**src/rtl/fix_add_arb.sv**
```systemverilog
// Round-robin arbiter sharing one 32-bit signed fixed-point adder among NREQ
// requesters, with a 1-deep registered result stage tagged by the winner's id.
module fix_add_arb #(
  parameter int NREQ = 4,
  parameter int IDW  = 2,
  parameter int SAT  = 1
) (
  input  logic                 clk,
  input  logic                 rst_n,
  input  logic [NREQ-1:0]      req_valid,
  input  logic [NREQ*32-1:0]   req_a,
  input  logic [NREQ*32-1:0]   req_b,
  output logic [NREQ-1:0]      req_ready,
  output logic                 out_valid,
  input  logic                 out_ready,
  output logic [31:0]          out_sum,
  output logic [IDW-1:0]       out_id,
  output logic                 out_ovf
);

  logic [IDW-1:0] rr_ptr;
  logic [IDW-1:0] win;
  logic [IDW-1:0] ptr_next;
  logic           found;
  logic           can_load;
  logic [31:0]    a_arr [NREQ];
  logic [31:0]    b_arr [NREQ];
  logic [31:0]    a_sel;
  logic [31:0]    b_sel;
  logic [32:0]    sum_wide;
  logic           ovf;
  logic [31:0]    sum_next;

  generate
    for (genvar gi = 0; gi < NREQ; gi++) begin : g_unpack
      assign a_arr[gi] = req_a[32*gi +: 32];
      assign b_arr[gi] = req_b[32*gi +: 32];
    end
  endgenerate

  assign can_load = !out_valid || out_ready;

  // Search starting at rr_ptr, wrapping at NREQ, first valid requester wins.
  always_comb begin
    int             idx;
    logic [IDW-1:0] idx_l;
    found = 1'b0;
    win   = '0;
    idx   = 0;
    idx_l = '0;
    for (int k = 0; k < NREQ; k++) begin
      idx = int'(rr_ptr) + k;
      if (idx >= NREQ) idx = idx - NREQ;
      idx_l = IDW'(idx);
      if (!found && req_valid[idx_l]) begin
        found = 1'b1;
        win   = idx_l;
      end
    end
  end

  always_comb begin
    req_ready = '0;
    if (rst_n && can_load && found) req_ready[win] = 1'b1;
  end

  assign a_sel    = a_arr[win];
  assign b_sel    = b_arr[win];
  assign sum_wide = {a_sel[31], a_sel} + {b_sel[31], b_sel};
  assign ovf      = sum_wide[32] ^ sum_wide[31];
  assign ptr_next = (win == IDW'(NREQ - 1)) ? '0 : win + IDW'(1);

  always_comb begin
    sum_next = sum_wide[31:0];
    if (SAT != 0 && ovf) sum_next = sum_wide[32] ? 32'h8000_0000 : 32'h7FFF_FFFF;
  end

  always_ff @(posedge clk) begin
    if (!rst_n) begin
      out_valid <= 1'b0;
      out_sum   <= '0;
      out_id    <= '0;
      out_ovf   <= 1'b0;
      rr_ptr    <= '0;
    end else if (can_load) begin
      if (found) begin
        out_valid <= 1'b1;
        out_sum   <= sum_next;
        out_id    <= win;
        out_ovf   <= ovf;
        rr_ptr    <= ptr_next;
      end else begin
        out_valid <= 1'b0;
      end
    end
  end

endmodule

```
**config.mk**
```make
export PLATFORM = ihp-sg13g2
export DESIGN_NAME = fix_add_arb
export DESIGN_NICKNAME = d
export VERILOG_FILES = /design/src/rtl/fix_add_arb.sv
export SDC_FILE = /design/constraint.sdc
export NUM_CORES = 1
export LEC_CHECK = 0
export BUFFER_PORTS_ARGS = -buffer_cell sg13g2_buf_2
export CAP_MARGIN = 20
export CORE_MARGIN = 18
export CORE_UTILIZATION = 50
export CTS_CLUSTER_DIAMETER = 40
export DETAILED_ROUTE_END_ITERATION = 6
export PLACE_DENSITY = 0.84
export SLEW_MARGIN = 20
export SYNTH_ARGS = -nofsm -noshare
export SYNTH_HDL_FRONTEND = slang
export SYNTH_SLANG_ARGS = --single-unit
```
**constraint.sdc**
```tcl
create_clock -name clk -period 7.75 [get_ports clk]
set_input_delay 1.55 -clock clk [delete_from_list [all_inputs] [get_ports clk]]
set_output_delay 1.55 -clock clk [all_outputs]
set_load 0.05 [all_outputs]
```
==> results of run 1 <==
==> metrics by stage <==
stage	hold WS (ps)	power, mW	utilization (%)	setup WS [ps]	instances
after floorplan	316	1.04	-	3190	669
final	298	1.31	65.9	2110	974
after detailed placement	287	1.22	65.1	1890	963
after global placement	282	1.20	65.1	2040	963
after CTS	299	1.31	65.9	2130	974
after global routing	313	1.39	65.9	1770	974
==> state kept, by name, indices dropped and copies added, names as in the netlist <==
register / count
out_ovf: 1
out_valid: 1
out_sum: 32
rr_ptr: 2
out_id: 2
==> kinds of logic after synthesis <==
kind of cell              after synthesis
DFF                                    38
muxes                                  67
AOI/OAI and AO/OA                     162
buffers and inverters                  79
other                                   1
and+or+nand+nor                       226
xor gates and xnor gates               59
==> synthesized netlist by cell type, drive strengths merged, types with 16 or more instances <==
master / instances
dfrbpq: 38
nor2: 70
xor2: 16
mux4: 64
buf: 53
nand3: 19
xnor2: 43
nand2: 51
a21oi: 51
and2: 16
inv: 26
o21ai: 75
==> layer usage <==
metal	wire length [µm]	GRT usage, %	up-vias
Metal5	0	0	-
Metal3	10700	16.4	116
Metal2	15600	31.0	2537
Metal4	699	0.164	0
Metal1	-	-	3052
==> power by group through the flow <==
stage	clock [mW]	sequential [mW]	combinational (mW)
5_1_grt	0.0962	0.375	0.923
3_3_place_gp	0	0.373	0.828
6_report	0.0881	0.371	0.850
4_1_cts	0.0894	0.371	0.845
3_5_place_dp	0	0.374	0.842
2_1_floorplan	0	0.469	0.567
==> layout by cell type (no fill, tap or decap) <==
cell type and n:
a21o_1 14, a21oi_1 49, a21oi_2 2, a221oi_1 15
a22oi_1 7, and2_1 16, and3_1 2, and4_1 5
buf_1 44, buf_2 303, buf_4 9, dfrbpq_1 38
inv_1 26, inv_2 2, mux2_1 3, mux4_1 64
nand2_1 51, nand2b_1 11, nand3_1 19, nand3b_1 3
nand4_1 3, nor2_1 70, nor2b_1 4, nor3_1 15
nor4_1 9, o21ai_1 75, or2_1 11, or3_1 5
or4_1 2, tiehi 38, xnor2_1 43, xor2_1 16
==> worst register-to-register path, stage by stage (launching register included) <==
cell and delay [ps]:
dfrbpq_1 240, mux2_1 200, a221oi_1 640, buf_2 350
buf_1 290, buf_1 370, mux4_1 400, nand2_1 110
and2_1 100, a221oi_1 110, nor3_1 150, nor4_1 90
a221oi_1 230, a21oi_2 240, nor2_1 270, buf_1 240
buf_1 200, o21ai_1 90, o21ai_1 50, nor2_1 50
==> cell type report <==
type                            count  area [µm²]  share of cell area (%)
Tie cell                           38         276                    2.23
Timing Repair Buffer              347        3070                    24.8
Clock inverter                      2        10.9                  0.0878
Inverter                           26         145                    1.17
Sequential cell                    38        1860                    15.0
Clock buffer                        9         131                    1.05
Multi-Input combinational cell    514        6900                    55.7
==> final timing paths <==
check	start	cells past startpoint	to
max	req_valid[0]	20	out_sum[13]
max reg2reg	rr_ptr[1]	19	out_sum[13]
min	out_id[0]	2	out_id[0]
min reg2reg	out_id[0]	2	out_id[0]
==> out/qor.yml, run 1 <==
swShare_pct: 42.4
start_util_pct: 51.1
h-tree-depth: 3
cts_tree: "built"
relSlewSlack_pct: 67.9
crit_path_start_kind: "input port"
clk_latency_ps: 220
numCtsBuffers: 9
setup_tns_ps: 0
grt_usage_pct: 11.4
synth_warnings: 1
routabilityCongestion: 0.633
syn_area_per_cell_um2: 15.2
synth_compound_area_share_pct: 16.9
drt-initial-drc-count: 262
die_w_um: 175
hold_buffers: 0
tap_cells: 0
routedWlPerCell_um: 27.7
dpl-instance-area_um2: 12300
grt_max_degree: 9
rsz0062_at_grt: "false"
muxShareOfSynthArea_pct: 25.9
grt-ovfl-total: 0
num_vias: 5705
port_buffers: 302
synth_comb_area_leader: "multiplexers"
worst_path_max_delay_cell: "a221oi_1"
post-route-min-period_ps: 5640
post-route-period-util_pct: 72.7
antenna_cells: 0
clk_path_buf_depth: 2
io_pins: 303
core_um2: 18800
core.rowCount: 36
drtAntennaViolNets: 0
drive_above_1_share_pct: 32.4
syn_inst: 632
critPathMaxStageDelay_ps: 640
critPathBufInv: 6
worst_slew_pin_slew_ps: 805
yosysTopAreaCell: "mux4_1"
synth-simple-area-share_pct: 20.0
p_int_uw: 754
place_hpwl_mm: 23.6
cts_resized: 0
pwr-share-comb_pct: 64.9
required_ps: 7860
finClkSkew_ps: 4.82
fmax_ghz: 0.177
seqPwrFrac_pct: 28.4
seq_area_frac_synth_pct: 19.4
antenna_found_initial: 0
ys_seq_elements: 38
worst-path-max-fanout: 8
path_cells: "buf_2 -> mux2_1 -> a221oi_1 -> buf_2 -> buf_1 -> buf_1 -> mux4_1 -> nand2_1 -> and2_1 -> a221oi_1 -> nor3_1 -> nor4_1 -> a221oi_1 -> a21oi_2 -> nor2_1 -> buf_1 -> buf_1 -> o21ai_1 -> o21ai_1 -> nor2_1"
irDropWorstVdd_uv: 2160
clockPowerShare_pct: 6.7
dieArea_um2: 30500
finalHoldViolCount: 0
reg2reg_slack_ps: 3220
power.density_nw_per_um2: 106
clockRootBuffer: "buf_4"
design_area_um2: 12400
finalSetupViolCount: 0
grt_pass1_wl_mm: 40.3
syn2layout_area_growth_pct: 28.8
switchingPower_uw: 555
synth_area_leaders: "mux4_1, dfrbpq_1, o21ai_1"
grt_pass1_vias: 5809
critical_path_class: "in2reg"
cap_violations: 0
drc: 0
crit_path_end_kind: "flip-flop"
cp_common_cell: "buf_1"
via_per_inst: 5.86
fp.dieH_um: 175
synth_xor_area_share_pct: 8.90
synth_area_um2: 9620
ys.flop_type: "dfrbpq_1"
cts_num_sinks: 38
leakagePower_nw: 466
nets: 1237
hp-class: "reg2reg"
clkTransAtPathRegs_ps: 40
crit_arrival_ps: 5740
crit_family: "buffers and inverters"
post-cts-setup-buffer-count: 0
ys_types: 34
drv_fanout: 0
yosys.area.top_type_share_pct: 25.3
nFillCells: 1042
wl_mm: 26.9
outcome: "completed"
drtPass1Iterations: 4
slew_viol_final: 0
Power figures use the tool's default switching activity.
==> inputs of run 2 (changes only) <==
--- a/config.mk
+++ b/config.mk
@@ -5,13 +5,14 @@
 export SDC_FILE = /design/constraint.sdc
 export NUM_CORES = 1
 export LEC_CHECK = 0
+export ABC_AREA = 1
 export BUFFER_PORTS_ARGS = -buffer_cell sg13g2_buf_2
 export CAP_MARGIN = 20
 export CORE_MARGIN = 18
-export CORE_UTILIZATION = 50
+export CORE_UTILIZATION = 49
 export CTS_CLUSTER_DIAMETER = 40
 export DETAILED_ROUTE_END_ITERATION = 6
-export PLACE_DENSITY = 0.84
+export PLACE_DENSITY = 0.83
 export SLEW_MARGIN = 20
 export SYNTH_ARGS = -nofsm -noshare
 export SYNTH_HDL_FRONTEND = slang
==> constraint.sdc (replaced) <==
create_clock -name clk -period 5.8 [get_ports clk]
set_input_delay 1.16 -clock clk [delete_from_list [all_inputs] [get_ports clk]]
set_output_delay 1.16 -clock clk [all_outputs]
set_load 0.05 [all_outputs]
==> run 2 against run 1 <==
  * Critical endpoint is now out_sum[16]
  * Area after synthesis fell by 4.4%
  * Largest cell class unchanged
  * Die area fell by 1.9%
  * Final cell count rose by 17%
==> out/qor.yml, run 2 <==
dr_wl_metal3_mm: 10.9  # +1.8%
top_register: "out_sum"
io_pins: 303  # unchanged
clockRootBuffer: "buf_4"
tap_cells: 0  # unchanged
crit_arrival_ps: 5040  # -700 ps
yosys.area.top_type_share_pct: 20.2  # -5.1 points
drv_fanout: 0  # unchanged
wl_metal2_mm: 13.2  # -15%
post-route-min-period_ps: 4940
cts_tree: "built"
routedWlPerCell_um: 21.9  # -21%
clk_latency_ps: 220  # about the same
num_vias: 6148  # +7.8%
die_w_um: 173  # -0.97%
syn2layout_area_growth_pct: 30.6
via_per_inst: 5.41  # -7.6%
top_regs: "out_sum (32), out_id (2), rr_ptr (2)"
syn_inst: 772  # +22%
core.rowCount: 36  # unchanged
wl_mm: 24.9  # -7.5%
cp_common_cell: "nand2_2"
drive_above_1_share_pct: 40.5  # +8.0 points
mostFrequentLayoutCell: "buf_2"
synth_common_cells: "nand2_1, a22oi_1, nand2_2, nor2_1, inv_1"
worst_path_max_delay_cell: "buf_1"
hp-class: "reg2reg"
cts_num_sinks: 38  # unchanged
cap_violations: 0  # unchanged
port_buffers: 302  # unchanged
worst-path-max-fanout: 8  # unchanged
worst_slew_pin_slew_ps: 268  # -538 ps
layout_common_cells: "buf_2, nand2_1, a22oi_1"
grt-ovfl-total: 0  # unchanged
core_um2: 18600  # -1.4%
synth.most_common_cell: "nand2_1"
antenna_found_initial: 0  # unchanged
grt_pass1_vias: 6239  # +7.4%
crit_path_start_kind: "input port"
seq_area_um2: 1860  # unchanged
outcome: "completed"
finClkSkew_ps: 2.15  # -2.67 ps
nets: 1399  # +13%
yosysTopAreaCell: "dfrbpq_1"
fp.dieH_um: 173  # -0.97%
numCtsBuffers: 9  # unchanged
cts_resized: 0  # unchanged
slew_viol_final: 0  # unchanged
synth_warnings: 1  # unchanged
nFillCells: 1110  # +6.5%
multiInputGateArea_um2: 6280  # -9.1%
setup_tns_ps: 0  # unchanged
h-tree-depth: 3  # unchanged
grt_pass1_wl_mm: 38.6  # -4.3%
rsz0062_at_grt: "false"
post-cts-setup-buffer-count: 0  # unchanged
drt-initial-drc-count: 245  # -6.5%
ys_seq_elements: 38  # unchanged
fmax_ghz: 0.202
clk_path_buf_depth: 2  # unchanged
hold_buffers: 0  # unchanged
critical_path_class: "in2reg"
dieArea_um2: 29900  # -1.9%
ys_types: 31  # -8.8%
crit_path_end_kind: "flip-flop"
drtPass1Iterations: 5  # +1
required_ps: 5900  # -1960 ps
routabilityCongestion: 0.602  # -4.8%
synth_area_um2: 9200  # -4.4%
grt_max_degree: 9  # unchanged
start_util_pct: 49.6  # -1.5 points
place_hpwl_mm: 21.7  # -7.9%
syn_area_per_cell_um2: 11.9  # -22%
drtAntennaViolNets: 0  # unchanged
seq_area_frac_synth_pct: 20.2  # +0.89 points
finalHoldViolCount: 0  # unchanged
wl_metal4_um: 821  # +17%
synth_area_leaders: "dfrbpq_1, a22oi_1, nand2_2"
clkTransAtPathRegs_ps: 40  # about the same
largest_reg_flops: 32  # unchanged
drc: 0  # unchanged
critPathMaxStageDelay_ps: 210  # -430 ps
ys.flop_type: "dfrbpq_1"
post-route-period-util_pct: 85.2
finalSetupViolCount: 0  # unchanged
relSlewSlack_pct: 89.3  # +21 points
antenna_cells: 0  # unchanged
grt_usage_pct: 10.8  # -0.64 points
[run 2: through the flow]
step / instances / setup slack [ps] / util [%] / hold WS, ps / area, µm²
after floorplan: 809 / 1580 / - / 431 / 9470
after global placement: 1125 / 696 / 64.0 / 323 / 11900
after detailed placement: 1125 / 612 / 64.0 / 324 / 11900
after CTS: 1136 / 843 / 64.8 / 340 / 12000
after global routing: 1136 / 417 / 64.8 / 355 / 12000
final: 1136 / 858 / 64.8 / 337 / 12000
[run 2: kinds of logic (layout without fill, tap and decap cells)]
family / after synthesis / count (layout) / share of synthesized area [%]
compound gates: 213 / 213 / 25.6
xor+xnor: 29 / 29 / 4.58
buf+inv: 96 / 423 / 11.5
flops: 38 / 38 / 20.2
other cells: 1 / 38 / 0.0789
simple gates: 395 / 395 / 38.0
[run 2: worst paths after layout]
check	slack, ps	start	cells after the start	to
max	860	req_valid[3]	35	out_sum[16]
min	340	out_sum[21]	2	out_sum[21]
max reg2reg	1250	rr_ptr[0]	43	out_sum[21]
min reg2reg	340	out_sum[21]	2	out_sum[21]
[run 2: per-layer routing]
| layer | track usage, % | share of wire, % | vias up |
|---|---|---|---|
| Metal1 | - | - | 3334 |
| Metal5 | 0 | 0 | - |
| Metal2 | 27.3 | 53 | 2683 |
| Metal3 | 17.1 | 44 | 131 |
| Metal4 | 0 | 3.3 | 0 |
[run 2: worst max-delay path, delay by kind of cell]
kind,cells,cell delay (ps)
buffers and inverters,12,1980
and+or+nand+nor,20,1560
AOI/OAI and AO/OA,3,310
[run 2: layout make-up]
type | instances | share of cell area (%)
Sequential cell | 38 | 15.5
Tie cell | 38 | 2.30
Inverter | 50 | 2.34
Timing Repair Buffer | 362 | 26.5
Clock buffer | 9 | 1.09
Clock inverter | 2 | 0.0906
Multi-Input combinational cell | 637 | 52.2
Power of run 2 is left out: the tool's default activity adds up to more than one toggle a clock period on the data nets, which glitch-free logic cannot reach.
==> inputs of run 3 (changes only) <==
--- a/config.mk
+++ b/config.mk
@@ -8,6 +8,7 @@
 export ABC_AREA = 1
 export BUFFER_PORTS_ARGS = -buffer_cell sg13g2_buf_2
 export CAP_MARGIN = 20
+export CORE_ASPECT_RATIO = 0.9
 export CORE_MARGIN = 18
 export CORE_UTILIZATION = 49
 export CTS_CLUSTER_DIAMETER = 40
==> run 3 against run 2 <==
  * Design area increased by 0.81%
  * Worst setup slack got worse by 51 ps
  * Routed wire length increased by 0.47%
  * First-iteration DRC count increased by 39%
  * Maximum frequency decreased by 1.0%
  * Global-route usage decreased by 0.050 points
  * Final cell count increased by 0.18%
  * Clock-buffer cell count unchanged
  * Sequential share of layout area decreased by 0.13 points
  * Hold slack got worse by 8.1 ps
  * Flip-flop and latch count unchanged
  * Critical path depth increased by 4
==> out/qor.yml, run 3 (synthesized netlist as in run 2, its figures left out) <==
outcome: "completed"
clk_path_buf_depth: 2  # unchanged
fp.dieH_um: 166  # -4.1%
layout_common_cells: "buf_2, nand2_1, a22oi_1"
dieArea_um2: 29900  # about the same
crit_path_end_kind: "flip-flop"
hold_buffers: 0  # unchanged
wl_mm: 25.0  # +0.47%
core.rowCount: 34  # -5.6%
antenna_found_initial: 0  # unchanged
rr_startpoint: "rr_ptr[0]"
routabilityCongestion: 0.598  # -0.63%
post-cts-setup-buffer-count: 0  # unchanged
grt-ovfl-total: 0  # unchanged
rsz0062_at_grt: "false"
nets: 1401  # +0.14%
port_buffers: 302  # unchanged
cts_resized: 0  # unchanged
cp_common_cell: "nand2_2"
antenna_cells: 0  # unchanged
core_um2: 18500  # -0.23%
worst-path-max-fanout: 8  # unchanged
clk_latency_ps: 170  # -50 ps
cts_tree: "built"
place_hpwl_mm: 21.9  # +0.70%
hp-start: "out_id[1]"
h-tree-depth: 3  # unchanged
io_pins: 303  # unchanged
drc: 0  # unchanged
clockRootBuffer: "buf_8"
cts_num_sinks: 38  # unchanged
drtAntennaViolNets: 0  # unchanged
crit_path_start_kind: "input port"
drv_fanout: 0  # unchanged
worst_path_max_delay_cell: "nand3_1"
r2r.worst_path.cells: 37  # -14%
setup_tns_ps: 0  # unchanged
cap_violations: 0  # unchanged
grt_max_degree: 9  # unchanged
fmax_ghz: 0.200  # -1.0%
top_register: "out_sum"
reg2reg_slack_ps: 1310  # +60 ps
grt_pass1_wl_mm: 38.4  # -0.45%
via_per_inst: 5.32  # -1.7%
finClkSkew_ps: 3.13  # +0.985 ps
hold_path_depth: 2  # unchanged
finalHoldViolCount: 0  # unchanged
top_regs: "out_sum (32), out_id (2), rr_ptr (2)"
routedWlPerCell_um: 22.0  # +0.29%
relSlewSlack_pct: 87.4  # -1.9 points
post-route-period-util_pct: 86.1  # +0.88 points
reg2reg_to: "out_sum[23]"
die_w_um: 180  # +4.3%
tap_cells: 0  # unchanged
crit_arrival_ps: 5040  # about the same
grt_usage_pct: 10.7  # -0.050 points
worst_slew_pin_slew_ps: 316  # +48.6 ps
critPathMaxStageDelay_ps: 270  # +60 ps
required_ps: 5850  # -50 ps
num_vias: 6054  # -1.5%
clkTransAtPathRegs_ps: 30  # about the same
setup_ws_ps: 807  # -51.2 ps
numCtsBuffers: 9  # unchanged
syn2layout_area_growth_pct: 31.7
drt-initial-drc-count: 340  # +39%
pre_cts_ws_ps: 671  # +58.7 ps
critical_path_class: "in2reg"
grt_pass1_vias: 6176  # -1.0%
post-route-min-period_ps: 4990  # +51.2 ps
hold_path_end: "out_id[1]"
start_util_pct: 49.7  # +0.12 points
drive_above_1_share_pct: 40.5  # about the same
hp-class: "reg2reg"
mostFrequentLayoutCell: "buf_2"
slew_viol_final: 0  # unchanged
drtPass1Iterations: 4  # -1
finalSetupViolCount: 0  # unchanged
largest_reg_flops: 32  # unchanged
run 3: changes by cell type in the layout (fill, tap and decap cells not counted):
cell,before,now
buf_2,305,306
buf_4,9,0
buf_1,57,58
buf_8,0,9
run 3: worst max path at each step:
| stage | start | end | slack (ps) | depth (start not counted) |
|---|---|---|---|---|
| floorplan | req_valid[1] | req_ready[3] | 1580 | 17 |
| global placement | req_valid[3] | out_sum[22] | 750 | 40 |
| detailed placement | req_valid[2] | out_sum[23] | 670 | 39 |
| CTS | req_valid[2] | out_sum[23] | 840 | 39 |
| global route | req_valid[2] | out_sum[21] | 390 | 41 |
| finish | req_valid[3] | out_sum[23] | 810 | 39 |
run 3: final cells by class:
type | instances | area [µm²]
Timing Repair Buffer | 364 | 3200
Multi-Input combinational cell | 637 | 6280
Tie cell | 38 | 276
Clock inverter | 2 | 10.9
Inverter | 50 | 281
Fill cell | 1055 | 6390
Clock buffer | 9 | 212
Sequential cell | 38 | 1860
run 3: routing by layer:
metal   wire, µm  GRT usage [%]  vias up
Metal5         1              0        -
Metal3     11300           17.4      121
Metal1         -              -     3336
Metal4       633          0.104        2
Metal2     13100           26.5     2595
run 3: critical path, delay by kind of cell:
kind | cells | cell delay (ps)
AND/OR/NAND/NOR | 25 | 1880
buffers and inverters | 11 | 1690
AO/OA/AOI/OAI | 3 | 290
run 3: stage by stage:
step,area [µm²],hold slack (ps),util (%),instances
6_report,12100,329,65.5,1138
5_1_grt,12100,348,65.5,1138
4_1_cts,12100,328,65.5,1138
3_5_place_dp,11900,316,64.3,1127
3_3_place_gp,11900,317,64.3,1127
2_1_floorplan,9470,431,-,809
Power of run 3 is left out for the same reason.
